**config.mk**
```make
export PLATFORM = ihp-sg13g2
export DESIGN_NAME = timer_disp_scan_flat
export DESIGN_NICKNAME = d
export VERILOG_FILES = /design/src/rtl/timer_disp_scan_if.sv /design/src/rtl/timer_disp_scan.sv /design/src/flat_wrapper.sv
export SDC_FILE = /design/constraint.sdc
export NUM_CORES = 1
export LEC_CHECK = 0
export BUFFER_PORTS_ARGS = -buffer_cell sg13g2_buf_2
export CAP_MARGIN = 20
export CELL_PAD_IN_SITES_DETAIL_PLACEMENT = 2
export CELL_PAD_IN_SITES_GLOBAL_PLACEMENT = 2
export CORE_MARGIN = 20
export CORE_UTILIZATION = 25
export DETAILED_ROUTE_END_ITERATION = 6
export GPL_TIMING_DRIVEN = 0
export PLACE_DENSITY = 0.6
export SLEW_MARGIN = 15
export SYNTH_ARGS = -nofsm -noshare
export SYNTH_HDL_FRONTEND = slang
export SYNTH_SLANG_ARGS = --single-unit
export TNS_END_PERCENT = 30
```
**constraint.sdc**
```tcl
create_clock -name clk -period 2.5 [get_ports clk]
set_clock_uncertainty 0.2 [all_clocks]
set_input_delay 0.25 -clock clk [delete_from_list [all_inputs] [get_ports clk]]
set_output_delay 0.25 -clock clk [all_outputs]
set_load 0.02 [all_outputs]
```
**src/rtl/timer_disp_scan_if.sv**
```systemverilog
// Bus between the timer value source and the display scanner.
//   min_sw      timer minutes (0..59 legal)
//   sec_sw      timer seconds (0..59 legal)
//   secc_sw     timer tenths of a second (0..9 legal)
//   digit_an    one-hot digit enable pads, bit4=M10 .. bit0=C
//   seg         segment pads {g,f,e,d,c,b,a}
//   dp          decimal point pad of the current digit
//   frame_start one-cycle pulse on the first cycle of every frame
// master: drives the timer values and observes the display.
// slave : the scanner itself.
interface timer_disp_scan_if;
  logic [5:0] min_sw;
  logic [5:0] sec_sw;
  logic [3:0] secc_sw;
  logic [4:0] digit_an;
  logic [6:0] seg;
  logic       dp;
  logic       frame_start;

  modport master (
    output min_sw, sec_sw, secc_sw,
    input  digit_an, seg, dp, frame_start
  );

  modport slave (
    input  min_sw, sec_sw, secc_sw,
    output digit_an, seg, dp, frame_start
  );
endinterface

```
**src/rtl/timer_disp_scan.sv**
```systemverilog
// Five-digit multiplexed 7-segment scanner showing the timer as MM.SS.C.
// A snapshot of the timer is taken on entry to the M10 slot so a frame never
// mixes two timer values. Outputs are registered and reflect the slot and
// snapshot being loaded at the same edge.
// Ports:
//   clk      system clock
//   reset_n  asynchronous reset, active low
//   bus      timer_disp_scan_if.slave (timer inputs, display pad outputs)
// Parameters:
//   SCAN_DIV clocks per digit slot (>=1)
//   LZ_BLANK 1: blank the minute-tens digit when it is zero
//   ACT_LOW  1: pad outputs active-low
module timer_disp_scan #(
  parameter int SCAN_DIV = 4,
  parameter int LZ_BLANK = 1,
  parameter int ACT_LOW  = 1
) (
  input  logic             clk,
  input  logic             reset_n,
  timer_disp_scan_if.slave bus
);

  localparam int               DIV_W    = (SCAN_DIV > 1) ? $clog2(SCAN_DIV) : 1;
  localparam logic [DIV_W-1:0] DIV_LAST = DIV_W'(SCAN_DIV - 1);
  localparam logic             POL      = (ACT_LOW != 0);
  localparam logic             LZ       = (LZ_BLANK != 0);
  localparam logic [6:0]       DASH     = 7'h40;

  typedef enum logic [2:0] {
    SLOT_M10 = 3'd0,
    SLOT_M1  = 3'd1,
    SLOT_S10 = 3'd2,
    SLOT_S1  = 3'd3,
    SLOT_C   = 3'd4
  } slot_t;

  slot_t            slot_q, slot_d;
  logic [DIV_W-1:0] div_q, div_d;
  logic             primed_q;
  logic             tick, enter;
  logic [5:0]       min_q, min_d, sec_q, sec_d;
  logic [3:0]       secc_q, secc_d;
  logic [7:0]       min_dec, sec_dec;
  logic             min_bad, sec_bad, secc_bad;
  logic [4:0]       an_p0, an_p1;
  logic [6:0]       seg_p0, seg_p1;
  logic             dp_p0, dp_p1, fs_p0, fs_p1;

  // Divide-free split of 0..63 into {tens, ones} by repeated subtraction.
  function automatic logic [7:0] dec_split(input logic [5:0] v);
    logic [5:0] r;
    logic [3:0] t;
    r = v;
    t = 4'd0;
    for (int i = 0; i < 6; i++) begin
      if (r >= 6'd10) begin
        r = r - 6'd10;
        t = t + 4'd1;
      end
    end
    return {t, r[3:0]};
  endfunction

  function automatic logic [6:0] seg_code(input logic [3:0] d);
    logic [6:0] s;
    case (d)
      4'd0:    s = 7'h3F;
      4'd1:    s = 7'h06;
      4'd2:    s = 7'h5B;
      4'd3:    s = 7'h4F;
      4'd4:    s = 7'h66;
      4'd5:    s = 7'h6D;
      4'd6:    s = 7'h7D;
      4'd7:    s = 7'h07;
      4'd8:    s = 7'h7F;
      4'd9:    s = 7'h6F;
      default: s = DASH;
    endcase
    return s;
  endfunction

  // Scan control: slot advance, and snapshot load on frame entry. The first
  // edge after reset behaves like a frame entry so the display starts at M10.
  always_comb begin
    tick   = primed_q && (div_q == DIV_LAST);
    enter  = !primed_q || (tick && (slot_q == SLOT_C));
    div_d  = (tick || !primed_q) ? '0 : div_q + DIV_W'(1);
    slot_d = slot_q;
    if (!primed_q) begin
      slot_d = SLOT_M10;
    end else if (tick) begin
      case (slot_q)
        SLOT_M10: slot_d = SLOT_M1;
        SLOT_M1:  slot_d = SLOT_S10;
        SLOT_S10: slot_d = SLOT_S1;
        SLOT_S1:  slot_d = SLOT_C;
        default:  slot_d = SLOT_M10;
      endcase
    end
    min_d  = enter ? bus.min_sw  : min_q;
    sec_d  = enter ? bus.sec_sw  : sec_q;
    secc_d = enter ? bus.secc_sw : secc_q;
  end

  always_ff @(posedge clk or negedge reset_n) begin
    if (!reset_n) begin
      slot_q <= SLOT_M10;
    end else begin
      slot_q <= slot_d;
    end
  end

  // Stage p0: logical digit image from the slot and snapshot being loaded.
  always_comb begin
    min_dec  = dec_split(min_d);
    sec_dec  = dec_split(sec_d);
    min_bad  = (min_d > 6'd59);
    sec_bad  = (sec_d > 6'd59);
    secc_bad = (secc_d > 4'd9);
    an_p0    = 5'b00000;
    seg_p0   = 7'h00;
    dp_p0    = 1'b0;
    fs_p0    = enter;
    case (slot_d)
      SLOT_M10: begin
        an_p0 = 5'b10000;
        if (min_bad)
          seg_p0 = DASH;
        else if (LZ && (min_dec[7:4] == 4'd0))
          seg_p0 = 7'h00;
        else
          seg_p0 = seg_code(min_dec[7:4]);
      end
      SLOT_M1: begin
        an_p0  = 5'b01000;
        seg_p0 = min_bad ? DASH : seg_code(min_dec[3:0]);
        dp_p0  = 1'b1;
      end
      SLOT_S10: begin
        an_p0  = 5'b00100;
        seg_p0 = sec_bad ? DASH : seg_code(sec_dec[7:4]);
      end
      SLOT_S1: begin
        an_p0  = 5'b00010;
        seg_p0 = sec_bad ? DASH : seg_code(sec_dec[3:0]);
        dp_p0  = 1'b1;
      end
      default: begin
        an_p0  = 5'b00001;
        seg_p0 = secc_bad ? DASH : seg_code(secc_d);
      end
    endcase
  end

  // Stage p1: registered pads, polarity applied; reset leaves the display dark.
  always_ff @(posedge clk or negedge reset_n) begin
    if (!reset_n) begin
      div_q    <= '0;
      primed_q <= 1'b0;
      min_q    <= 6'd0;
      sec_q    <= 6'd0;
      secc_q   <= 4'd0;
      an_p1    <= {5{POL}};
      seg_p1   <= {7{POL}};
      dp_p1    <= POL;
      fs_p1    <= 1'b0;
    end else begin
      div_q    <= div_d;
      primed_q <= 1'b1;
      min_q    <= min_d;
      sec_q    <= sec_d;
      secc_q   <= secc_d;
      an_p1    <= an_p0 ^ {5{POL}};
      seg_p1   <= seg_p0 ^ {7{POL}};
      dp_p1    <= dp_p0 ^ POL;
      fs_p1    <= fs_p0;
    end
  end

  assign bus.digit_an    = an_p1;
  assign bus.seg         = seg_p1;
  assign bus.dp          = dp_p1;
  assign bus.frame_start = fs_p1;

endmodule

```
**src/flat_wrapper.sv**
```systemverilog
// flat-port wrapper written by rule: the top's interface ports become plain ports
module timer_disp_scan_flat 
#(
  parameter int SCAN_DIV = 4,
  parameter int LZ_BLANK = 1,
  parameter int ACT_LOW  = 1
)
  (clk, reset_n, bus_min_sw, bus_sec_sw, bus_secc_sw, bus_digit_an, bus_seg, bus_dp, bus_frame_start);
  timer_disp_scan_if bus_i ();
  input  logic clk;
  input  logic reset_n;
  input wire logic [$bits(bus_i.min_sw)-1:0] bus_min_sw;
  input wire logic [$bits(bus_i.sec_sw)-1:0] bus_sec_sw;
  input wire logic [$bits(bus_i.secc_sw)-1:0] bus_secc_sw;
  output wire logic [$bits(bus_i.digit_an)-1:0] bus_digit_an;
  output wire logic [$bits(bus_i.seg)-1:0] bus_seg;
  output wire logic [$bits(bus_i.dp)-1:0] bus_dp;
  output wire logic [$bits(bus_i.frame_start)-1:0] bus_frame_start;
  assign bus_i.min_sw = bus_min_sw;
  assign bus_i.sec_sw = bus_sec_sw;
  assign bus_i.secc_sw = bus_secc_sw;
  assign bus_digit_an = bus_i.digit_an;
  assign bus_seg = bus_i.seg;
  assign bus_dp = bus_i.dp;
  assign bus_frame_start = bus_i.frame_start;
  timer_disp_scan #(.SCAN_DIV(SCAN_DIV), .LZ_BLANK(LZ_BLANK), .ACT_LOW(ACT_LOW)) u_core (.clk(clk), .reset_n(reset_n), .bus(bus_i));
endmodule
```
==> results by group, run 1 <==
Floorplan
  – Io pins: 32
  – Starting density of the core: roughly 26%
  – Placement Rows: 43
  – N_taps: 0
  – Chip width: 207.0 µm
  – Die height: around 210 µm
  – Core Area: 27070 µm²
  – Die Footprint: around 43000 µm²

Place
  – Routability cong.: ~0.47
  – Detailed placement HPWL: about 18000 µm
  – Number of port buffers: 23

Global routing
  – Pin count of the biggest net entering global routing: 9
  – Global route overflow: 0
  – Vias in the first global route: approximately 5000
  – First-pass GRT wire length: about 36000 µm
  – Initial antenna violation count: 0
  – Total GRT Usage: 7.465%

STA
  – F_max: 372.6 MHz
  – Fin Hold WS: roughly 0.075 ns
  – Slew Limit Fails: 0
  – Fin crit share: 107.4%
  – Least-Margin Pin Slew: between 0.3 and 0.4 ns
  – Final setup margin: -0.1838 ns
  – Max-fanout violation count: 0
  – Setup violators final: 7
  – Final min period: ~2.7 ns
  – Endpoints failing hold: 0
  – RSZ-0062 raised after global routing: true
  – Relative slew slack: slightly below 90%

Power
  – Reg power frac: 39.6%
  – P_int: roughly 1.5 mW
  – Net Sw Power: approximately 700 µW
  – Net Sw Frac: between 30% and 40%
  – Final Power: between 2 and 2.5 mW
  – Combinational share of power: between 30% and 40%
  – Clock Power Share: a little over a fifth
  – P_leak: between 1000 and 1500 nW
  – Worst VDD drop: between 3000 and 4000 µV
  – Pwr/cell area: approximately 250 nW/µm²

Setup path
  – R2r startpoint: u_core.div_q[0]
  – Crit path arrival time: about 2.5 ns
  – Reg2reg end: u_core.bus.seg[3]
  – CP Launch Type: register
  – Worst-case reg-to-reg path depth: 18
  – R2R setup slack: -0.18 ns
  – CP max FO: 7
  – Crit path required time: around 2.3 ns
  – Nature of the critical path endpoint: register
  – Critical path class: register to register

Clock network
  – CTS clk-pin slew, worst paths: 0.03 ns
  – Root buf cell: buf_8
  – CTS tree: done
  – H-tree depth: 3
  – Post-CTS Hold Buffers: 0
  – # clock sinks: 36
  – Max Buffers Root-to-Sink: 2
  – Worst-Skew Late Latency: between 0.15 and 0.2 ns
  – CTS Buf Count: 9

Status
  – Status: finished with violations
  – Failing checks: negative setup slack

Yosys
  – Sequential element share of the synthesized area: between 20% and 30%
  – Post-synth top area share: 25.30%
  – Most common cell in the netlist: o21ai_1
  – Synthesized area per cell: around 12 µm²
  – Synth top area cells: dfrbpq_1, o21ai_1, a21oi_1, mux2_1, nand2_1
  – Synthesized netlist net count: around 590
  – #FFs+latches synth: 36
  – Synth cell count leaders: o21ai_1, nand2_1, a21oi_1
  – Post-synthesis cell type count: 37
  – Synthesized area: 6971 µm²
  – Leading area contributor after synthesis: dfrbpq_1
  – Most common flop cell mapped by yosys: dfrbpq_1
  – Mapped Cells: 570
  – Yosys warns: 1

Final layout
  – Nets: ~720
  – Share of cells above drive strength 1: ~17%
  – Antenna cells: 0
  – Synth-to-Final Area Change: 23.53%
  – Fill cells: about 2000

Routing
  – Starting DRT DRC Count: 231
  – Vias per cell: roughly 6.6
  – Post-route ant nets: 0
  – First-pass DRT Iterations: 4
  – Residual DRC: 0
  – Vias: 4645
  – Per-cell routed wire length: 33.72 µm
  – DRT Wirelength: around 24000 µm

Worst hold path
  – Hold Path Class: primary input to register
  – Hold path start: bus_sec_sw[3]
  – Hold path cells: 2
  – Hold endpoint: u_core.sec_q[3]

Run
  – Max-Cap Viols: 0
cell usage in the layout, fill, tap and decap left out, types with 3 or more instances in the layout:
master / instances
buf_2: 48
a21oi_1: 39
nand3_1: 26
nor2b_1: 12
and2_1: 22
mux2_1: 22
nand3b_1: 7
dfrbpq_2: 5
a22oi_1: 13
nor2_1: 33
inv_1: 39
buf_4: 8
o21ai_1: 55
or3_1: 6
a221oi_1: 23
nand2_2: 7
nor3_1: 16
nor4_1: 9
a21o_1: 22
inv_2: 3
dfrbpq_1: 31
nor2_2: 6
nand4_1: 18
or2_1: 10
nand2_1: 47
nand2b_1: 13
xnor2_1: 8
buf_8: 20
a21oi_2: 10
buf_1: 106
buf_16: 5
power by group through the flow:
stage	registers, mW	logic (mW)	clock network (mW)
floorplan	0.860	0.512	0
global placement	0.861	0.691	0
detailed placement	0.862	0.726	0
CTS	0.858	0.816	0.474
global route	0.860	0.928	0.499
finish	0.857	0.845	0.463
metrics by stage:
step | setup TNS, ns | setup slack (ns) | cells | cell area, µm² | util, %
floorplan | 0 | 0.2078 | 570 | 6971 | -
global placement | -1.685 | -0.3404 | 593 | 7180 | 26.52
detailed placement | -9.109 | -1.108 | 625 | 7412 | 27.38
CTS | -0.4774 | -0.1351 | 688 | 8450 | 31.21
global route | -2.037 | -0.3760 | 706 | 8611 | 31.81
finish | -0.8311 | -0.1838 | 706 | 8611 | 31.81
metal layers:
metal	wire length, µm	up-vias	part of all wire (%)	global-route usage (%)
Metal2	12780	2257	54	18.50
Metal1	-	2302	-	-
Metal5	0	-	0	0
Metal4	638	0	2.7	0.08372
Metal3	10390	86	44	11.99
worst max path at each step:
stage                                 from  cells past startpoint  slack, ns           endpoint
final                      u_core.div_q[0]                     18      -0.18  u_core.bus.seg[3]
after CTS                 u_core.slot_q[1]                     21      -0.14  u_core.bus.seg[3]
after detailed placement  u_core.slot_q[0]                     20      -1.11  u_core.bus.seg[1]
after global routing       u_core.div_q[1]                     18      -0.38  u_core.bus.seg[3]
after floorplan            u_core.div_q[0]                     15       0.21  u_core.bus.seg[3]
after global placement    u_core.slot_q[1]                     16      -0.34  u_core.bus.seg[3]
cells by family (layout without fill, tap and decap cells):
logic type / count (synthesis) / in the layout / share of synthesized area (%)
AOI/OAI and AO/OA: 164 / 164 / 24.83
xor gates and xnor gates: 10 / 10 / 2.082
buffers and inverters: 93 / 229 / 10.39
DFF: 36 / 36 / 25.30
muxes: 22 / 22 / 5.727
other: 1 / 1 / 0.1041
and+or+nand+nor: 244 / 244 / 31.57
state kept, by name (all words and copies together), names as in the netlist:
signal                  count
u_core.primed_q             1
u_core.bus.seg              7
u_core.bus.dp               1
u_core.bus.frame_start      1
u_core.secc_q               4
u_core.bus.digit_an         5
u_core.sec_q                6
u_core.div_q                2
u_core.min_q                6
u_core.slot_q               3
what timing repair did:
action                     in CTS  in global routing
pin swaps                      36                 20
setup buffers                  54                 19
setup endpoints to repair      15                  7
resized for setup              74                 13
worst max-delay path, stage by stage, from the launching register on:
cell	delay, ns
dfrbpq_2	0.19
and2_2	0.11
buf_8	0.08
nand3_1	0.15
buf_4	0.13
buf_16	0.08
a221oi_1	0.16
buf_2	0.14
a21o_2	0.09
buf_8	0.08
nand3b_1	0.09
a22oi_1	0.17
xor2_1	0.19
a22oi_1	0.12
buf_2	0.11
nor2_2	0.06
nor2_2	0.04
a221oi_1	0.19
nand4_1	0.16
area by class of cell:
| class | instances | area (µm²) | share of cell area, % |
|---|---|---|---|
| multi-input cells | 440 | 4578 | 53.16 |
| repair buffers | 127 | 1263 | 14.66 |
| flip-flops and latches | 36 | 1773 | 20.59 |
| clock inverters | 4 | 21.77 | 0.2528 |
| clock buffers | 9 | 212.3 | 2.465 |
| plain buffers | 51 | 544.3 | 6.321 |
| inverters | 38 | 212.3 | 2.465 |
| tie cells | 1 | 7.258 | 0.08428 |
Note: power is estimated with default switching activity, not from simulation.
==> run 2, diff against run 1 <==
--- a/config.mk
+++ b/config.mk
@@ -10,10 +10,10 @@
 export CELL_PAD_IN_SITES_DETAIL_PLACEMENT = 2
 export CELL_PAD_IN_SITES_GLOBAL_PLACEMENT = 2
 export CORE_MARGIN = 20
-export CORE_UTILIZATION = 25
+export CORE_UTILIZATION = 30
 export DETAILED_ROUTE_END_ITERATION = 6
 export GPL_TIMING_DRIVEN = 0
-export PLACE_DENSITY = 0.6
+export PLACE_DENSITY = 0.73
 export SLEW_MARGIN = 15
 export SYNTH_ARGS = -nofsm -noshare
 export SYNTH_HDL_FRONTEND = slang
==> run 2 against run 1 <==
The run still ends with negative setup slack unresolved. Maximum frequency is 0.61% higher. Register-to-register slack improved by 0.02 ns. Via count rose by 5.4%. Total power rose by 3.0%. Cell area rose by 4.1%. Critical path type unchanged.
==> results by group, run 2 (same netlist as run 1, synthesis figures left out) <==
Status
  – Status: finished with violations (unchanged)
  – Failing checks: negative setup slack (unchanged)

Global routing
  – Pin count of the biggest net entering global routing: 9 (unchanged)
  – Total GRT Usage: 8.704% (was 7.465%)
  – Global route overflow: 0 (unchanged)
  – Initial antenna violation count: 0 (unchanged)
  – Vias in the first global route: 5007 (was 4857)
  – First-pass GRT wire length: 36290 µm (was 35560 µm)
  – Metal3 Use GR: 13.27% (was 11.99%)
  – Metal4 global-route usage: 0.4863% (was 0.08372%)
  – Busiest grt layer: Metal2 (unchanged)
  – Grt Metal2 use: 22.12% (was 18.50%)

STA
  – Least-Margin Pin Slew: 0.3464 ns (was 0.3382 ns)
  – RSZ-0062 raised after global routing: true (unchanged)
  – Slew Limit Fails: 0 (unchanged)
  – Final min period: 2.667 ns (was 2.684 ns)
  – Final setup margin: -0.1675 ns (was -0.1838 ns)
  – Max-fanout violation count: 0 (unchanged)
  – F_max: 374.9 MHz (was 372.6 MHz)
  – Setup violators final: 7 (unchanged)
  – Relative slew slack: 86.19% (was 86.51%)
  – Endpoints failing hold: 0 (unchanged)
  – Fin crit share: 106.7% (was 107.4%)
  – Fin Hold WS: 0.07268 ns (was 0.07538 ns)

Power
  – Worst VDD drop: 3589 µV (was 3038 µV)
  – Pwr/cell area: 248.6 nW/µm² (was 251.3 nW/µm²)
  – P_leak: 878.5 nW (was 1173 nW)

Place
  – Worst slack, placed: -1.077 ns (was -1.108 ns)
  – Routability cong.: 0.4784 (was 0.4695)
  – Detailed placement HPWL: 17570 µm (was 18250 µm)
  – Number of port buffers: 23 (unchanged)

Setup path
  – CP cell instances: buf_8 > buf_16 > nand3_1 > buf_4 > buf_8 > buf_16 > buf_1 > a21o_1 > o21ai_1 > buf_1 > nor4_2 > nor3_2 > o21ai_1 > a21o_1 > nand4_1 > buf_2 > or2_1 > buf_2 > nand3_1 > nand4_1 (was and2_2 > buf_8 > nand3_1 > buf_4 > buf_16 > a221oi_1 > buf_2 > a21o_2 > buf_8 > nand3b_1 > a22oi_1 > xor2_1 > a22oi_1 > buf_2 > nor2_2 > nor2_2 > a221oi_1 > nand4_1)
  – CP Launch Type: register (unchanged)
  – Stages on worst setup path: 20 (was 18)
  – CP max FO: 8 (was 7)
  – Worst-case reg-to-reg path depth: 20 (was 18)
  – CP bufs+invs: 9 (was 6)
  – Worst path max stage delay: 0.20 ns (was 0.19 ns)
  – Slowest cell on crit path: dfrbpq_2 (unchanged)
  – Crit path arrival time: 2.50 ns (was 2.52 ns)
  – Nature of the critical path endpoint: register (unchanged)
  – Critical path class: register to register (unchanged)
  – Cell family with most CP delay: buffers and inverters (was compound AO/OA/AOI/OAI gates)
  – Crit path required time: 2.33 ns (about the same)

Routing
  – DRT Wirelength: 25200 µm (was 23810 µm)
  – Per-cell routed wire length: 34.85 µm (was 33.72 µm)
  – Vias per cell: 6.772 (was 6.579)
  – Starting DRT DRC Count: 304 (was 231)
  – Vias: 4896 (was 4645)
  – Residual DRC: 0 (unchanged)
  – First-pass DRT Iterations: 5 (was 4)
  – Post-route ant nets: 0 (unchanged)

Clock network
  – CTS tree: done (unchanged)
  – CTS clk-pin slew, worst paths: 0.03 ns (about the same)
  – Worst-Skew Late Latency: 0.18 ns (was 0.19 ns)
  – Max Buffers Root-to-Sink: 2 (unchanged)
  – H-tree depth: 3 (unchanged)
  – Root buf cell: buf_8 (unchanged)
  – CTS Buf Count: 9 (unchanged)
  – # clock sinks: 36 (unchanged)

Floorplan
  – Placement Rows: 39 (was 43)
  – Die Footprint: 37030 µm² (was 42840 µm²)
  – Starting density of the core: 31.08% (was 25.75%)
  – Die height: 192.4 µm (was 207.0 µm)
  – Chip width: 192.4 µm (was 207.0 µm)
  – Io pins: 32 (unchanged)
  – Core Area: 22430 µm² (was 27070 µm²)
  – N_taps: 0 (unchanged)

Final layout
  – Max FFs per register: 7 (unchanged)
  – Commonest cells after routing, fill and taps aside: buf_1, buf_2, o21ai_1 (was buf_1, o21ai_1, buf_2)
  – Synth-to-Final Area Change: 28.60% (was 23.53%)
  – Nets: 739 (was 722)
  – Antenna cells: 0 (unchanged)
  – Fill cells: 1581 (was 1997)
  – Commonest non-fill, non-tap cell in the layout: buf_1 (unchanged)
  – Share of cells above drive strength 1: 20.33% (was 17.14%)

Worst hold path
  – Hold Path Class: primary input to register (unchanged)
  – Hold path cells: 2 (unchanged)

Run
  – Max-Cap Viols: 0 (unchanged)
-- run 2: cell count changes in the layout (fill, tap and decap cells not counted), sizes merged --
cell	previous run	this run
buf	187	204
-- run 2: cell type report --
cell class / instances / area [µm²] / area share [%]
inverters: 38 / 215.9 / 2.408
clock buffers: 9 / 212.3 / 2.368
clock inverters: 4 / 21.77 / 0.2429
repair buffers: 151 / 1575 / 17.57
plain buffers: 44 / 509.8 / 5.687
tie cells: 1 / 7.258 / 0.08096
multi-input cells: 440 / 4650 / 51.87
flip-flops and latches: 36 / 1773 / 19.77
-- run 2: power breakdown --
part | internal, mW | switching, mW
clock network | 0.269 | 0.186
registers | 0.846 | 0.0182
logic | 0.375 | 0.535
-- run 2: final timing paths --
| path | slack [ns] | endpoint | from |
|---|---|---|---|
| min reg2reg | 0.16 | u_core.div_q[0] | u_core.div_q[0] |
| max | -0.17 | u_core.bus.seg[0] | u_core.slot_q[2] |
| max reg2reg | -0.17 | u_core.bus.seg[0] | u_core.slot_q[2] |
| max in group asynchronous | 1.26 | u_core.bus.digit_an[3] | reset_n |
| min | 0.07 | u_core.sec_q[3] | bus_sec_sw[3] |
| min in group asynchronous | 0.44 | u_core.bus.seg[6] | reset_n |
-- run 2: through the flow --
step	util [%]	instance area (µm²)	power, mW	TNS [ns]	cells
floorplan	-	6971	1.372	0	570
global placement	32.01	7180	1.539	-1.304	593
detailed placement	33.04	7412	1.586	-8.710	625
CTS	37.94	8511	2.132	-0.2065	691
global route	39.97	8965	2.345	-1.796	723
finish	39.97	8965	2.229	-0.9653	723
-- run 2: routing by layer --
metal	wire [µm]	up-vias
Metal5	35	-
Metal4	1106	2
Metal3	10320	165
Metal2	13730	2391
Metal1	-	2338
-- run 2: what timing repair did --
item / 4_1_cts / 5_1_grt
pin swaps: 43 / 36
setup buffers: 61 / 38
setup endpoints to repair: 15 / 7
hold buffers: 0 / 0
resized for setup: 81 / 43
-- run 2: worst reg2reg max path, delay by kind of cell (launching register included) --
| kind | cells | stage delay, ns |
|---|---|---|
| AOI/OAI and AO/OA | 4 | 0.55 |
| buffers and inverters | 9 | 0.84 |
| DFF | 1 | 0.20 |
| and+or+nand+nor | 7 | 0.72 |
==> run 3, diff against run 2 <==
--- a/config.mk
+++ b/config.mk
@@ -10,10 +10,10 @@
 export CELL_PAD_IN_SITES_DETAIL_PLACEMENT = 2
 export CELL_PAD_IN_SITES_GLOBAL_PLACEMENT = 2
 export CORE_MARGIN = 20
-export CORE_UTILIZATION = 30
+export CORE_UTILIZATION = 38
 export DETAILED_ROUTE_END_ITERATION = 6
 export GPL_TIMING_DRIVEN = 0
-export PLACE_DENSITY = 0.73
+export PLACE_DENSITY = 0.79
 export SLEW_MARGIN = 15
 export SYNTH_ARGS = -nofsm -noshare
 export SYNTH_HDL_FRONTEND = slang
==> run 3 against run 2 <==
Global-route usage rose by 1.7 points. Critical path type unchanged. Die area is 17% lower. Hold slack worse by 0.048 ns. Largest cell class unchanged. The run still ends with negative setup slack unresolved. Register-to-register slack worse by 0.12 ns.
==> results by group, run 3 (same netlist as run 1, synthesis figures left out) <==
Run
  – Max-Cap Viols: 0 (unchanged)

Clock network
  – Worst-Skew Late Latency: 0.24 ns (was 0.18 ns)
  – Root buf cell: buf_4 (was buf_8)
  – Max Buffers Root-to-Sink: 2 (unchanged)
  – CTS tree: done (unchanged)
  – # clock sinks: 36 (unchanged)
  – H-tree depth: 3 (unchanged)
  – CTS Buf Count: 9 (unchanged)
  – CTS clk-pin slew, worst paths: 0.05 ns (was 0.03 ns)

Final layout
  – Synth-to-Final Area Change: 25.85% (was 28.60%)
  – Antenna cells: 0 (unchanged)
  – Commonest cells after routing, fill and taps aside: buf_1, o21ai_1, nand2_1 (was buf_1, buf_2, o21ai_1)
  – Max FFs per register: 7 (unchanged)
  – Fill cells: 1230 (was 1581)
  – Share of cells above drive strength 1: 17.37% (was 20.33%)
  – Nets: 747 (was 739)
  – Commonest non-fill, non-tap cell in the layout: buf_1 (unchanged)

Setup path
  – Worst path max stage delay: 0.31 ns (was 0.20 ns)
  – R2r startpoint: u_core.slot_q[0] (was u_core.slot_q[2])
  – Reg2reg end: u_core.bus.seg[5] (was u_core.bus.seg[0])
  – R2R setup slack: -0.28 ns (was -0.17 ns)
  – CP Launch Type: register (unchanged)
  – Critical path class: register to register (unchanged)
  – CP max FO: 6 (was 8)
  – Crit path arrival time: 2.69 ns (was 2.50 ns)
  – Crit path required time: 2.40 ns (was 2.33 ns)
  – Slowest cell on crit path: xnor2_1 (was dfrbpq_2)
  – Nature of the critical path endpoint: register (unchanged)
  – Worst setup path startpoint: u_core.slot_q[0] (was u_core.slot_q[2])
  – Worst-case reg-to-reg path depth: 17 (was 20)
  – Most numerous cell on the critical path: buf_1
  – CP cell instances: buf_8 > nor2_2 > nand3_1 > buf_1 > a221oi_1 > buf_1 > buf_1 > buf_1 > nor2_1 > a221oi_1 > xnor2_1 > xnor2_1 > buf_1 > nor2_1 > mux2_1 > nand2_1 > nand4_1 (was buf_8 > buf_16 > nand3_1 > buf_4 > buf_8 > buf_16 > buf_1 > a21o_1 > o21ai_1 > buf_1 > nor4_2 > nor3_2 > o21ai_1 > a21o_1 > nand4_1 > buf_2 > or2_1 > buf_2 > nand3_1 > nand4_1)

Worst hold path
  – Hold path cells: 3 (was 2)
  – Hold path start: bus_min_sw[4] (was bus_sec_sw[3])
  – Hold Path Class: primary input to register (unchanged)
  – Hold endpoint: u_core.min_q[4] (was u_core.sec_q[3])

STA
  – Final setup margin: -0.2825 ns (was -0.1675 ns)
  – Max-fanout violation count: 0 (unchanged)
  – Slew Limit Fails: 0 (unchanged)
  – Relative slew slack: 85.98% (was 86.19%)
  – F_max: 359.4 MHz (was 374.9 MHz)
  – Setup TNS Final: -1.574 ns (was -0.9653 ns)
  – Setup violators final: 7 (unchanged)
  – Fin crit share: 111.3% (was 106.7%)
  – RSZ-0062 raised after global routing: true (unchanged)
  – Endpoints failing hold: 0 (unchanged)
  – Least-Margin Pin Slew: 0.3515 ns (was 0.3464 ns)
  – Final min period: 2.782 ns (was 2.667 ns)

Global routing
  – Initial antenna violation count: 0 (unchanged)
  – First-pass GRT wire length: 36380 µm (was 36290 µm)
  – Global route overflow: 0 (unchanged)
  – Vias in the first global route: 4967 (was 5007)
  – Total GRT Usage: 10.42% (was 8.704%)
  – Pin count of the biggest net entering global routing: 9 (unchanged)

Floorplan
  – Placement Rows: 35 (was 39)
  – Starting density of the core: 39.06% (was 31.08%)
  – Die height: 175.4 µm (was 192.4 µm)
  – Die Footprint: 30780 µm² (was 37030 µm²)
  – N_taps: 0 (unchanged)
  – Io pins: 32 (unchanged)
  – Chip width: 175.4 µm (was 192.4 µm)
  – Core Area: 17840 µm² (was 22430 µm²)

Routing
  – Post-route ant nets: 0 (unchanged)
  – Residual DRC: 0 (unchanged)
  – Vias: 5117 (was 4896)
  – Per-cell routed wire length: 35.69 µm (was 34.85 µm)
  – Starting DRT DRC Count: 323 (was 304)
  – Vias per cell: 7.000 (was 6.772)
  – First-pass DRT Iterations: 5 (unchanged)
  – DRT Wirelength: 26090 µm (was 25200 µm)

Power
  – Final Power: 2.116 mW (was 2.229 mW)
  – Worst VDD drop: 5282 µV (was 3589 µV)
  – Pwr/cell area: 241.2 nW/µm² (was 248.6 nW/µm²)
  – P_leak: 600.9 nW (was 878.5 nW)

Place
  – Detailed placement HPWL: 17190 µm (was 17570 µm)
  – Routability cong.: 0.4820 (was 0.4784)
  – Number of port buffers: 23 (unchanged)

Status
  – Status: finished with violations (unchanged)
  – Failing checks: negative setup slack (unchanged)
-- run 3: cell count changes in the layout (fill, tap and decap cells not counted), sizes merged --
cell and delta:
buf +7, dlygate4sd3 +1
-- run 3: layout make-up --
| cell class | instances | area (µm²) | share of cell area (%) |
|---|---|---|---|
| inverters | 38 | 212.3 | 2.420 |
| multi-input cells | 440 | 4627 | 52.74 |
| repair buffers | 155 | 1466 | 16.71 |
| clock inverters | 4 | 21.77 | 0.2482 |
| flip-flops and latches | 36 | 1773 | 20.21 |
| tie cells | 1 | 7.258 | 0.08273 |
| clock buffers | 9 | 130.6 | 1.489 |
| plain buffers | 48 | 535.2 | 6.101 |
-- run 3: worst max-delay path by stage --
stage                   endpoint  slack (ns)  cells after the start
2_1_floorplan  u_core.bus.seg[3]        0.21                     15
3_3_place_gp   u_core.bus.seg[3]       -0.31                     15
3_5_place_dp   u_core.bus.seg[3]       -0.88                     19
4_1_cts        u_core.bus.seg[3]       -0.12                     18
5_1_grt        u_core.bus.seg[0]       -0.42                     16
6_report       u_core.bus.seg[5]       -0.28                     17
-- run 3: timing repair --
action                                 in CTS  in global routing
setup endpoints to repair                  14                  7
pin swaps                                  45                 37
hold buffers                                0                  1
setup buffers                              63                 37
endpoints found under the hold margin       0                  1
resized for setup                          73                 31
-- run 3: per-stage QoR --
stage                     hold slack (ns)  area, µm²  instances  worst slack (ns)  util [%]
after floorplan                   0.07287       6971        570            0.2078         -
after global placement            0.08311       7180        593           -0.3085     40.23
after detailed placement          0.09619       7412        625           -0.8832     41.54
after CTS                        0.009251       8373        696           -0.1210     46.92
after global routing              0.01590       8773        731           -0.4244     49.16
final                             0.02440       8773        731           -0.2825     49.16
-- run 3: critical path, delay by kind of cell (launching register included) --
family | cells | cell delay (ns)
buf+inv | 6 | 0.73
mux | 1 | 0.14
simple gates | 6 | 0.53
xor+xnor | 2 | 0.48
flops | 1 | 0.21
compound gates | 2 | 0.36
-- run 3: power breakdown --
part / total, mW / switching (mW) / internal (mW)
clock: 0.315 / 0.177 / 0.137
sequential: 0.858 / 0.0158 / 0.842
combinational: 0.944 / 0.561 / 0.383
total: 2.12 / 0.753 / 1.36
-- run 3: routing by layer --
layer   track usage [%]  up-vias  wire length [µm]
Metal5                0        -                 7
Metal1                -     2351                 -
Metal4           0.1766        2              1686
Metal3            14.84      234             10200
Metal2            28.32     2530             14200
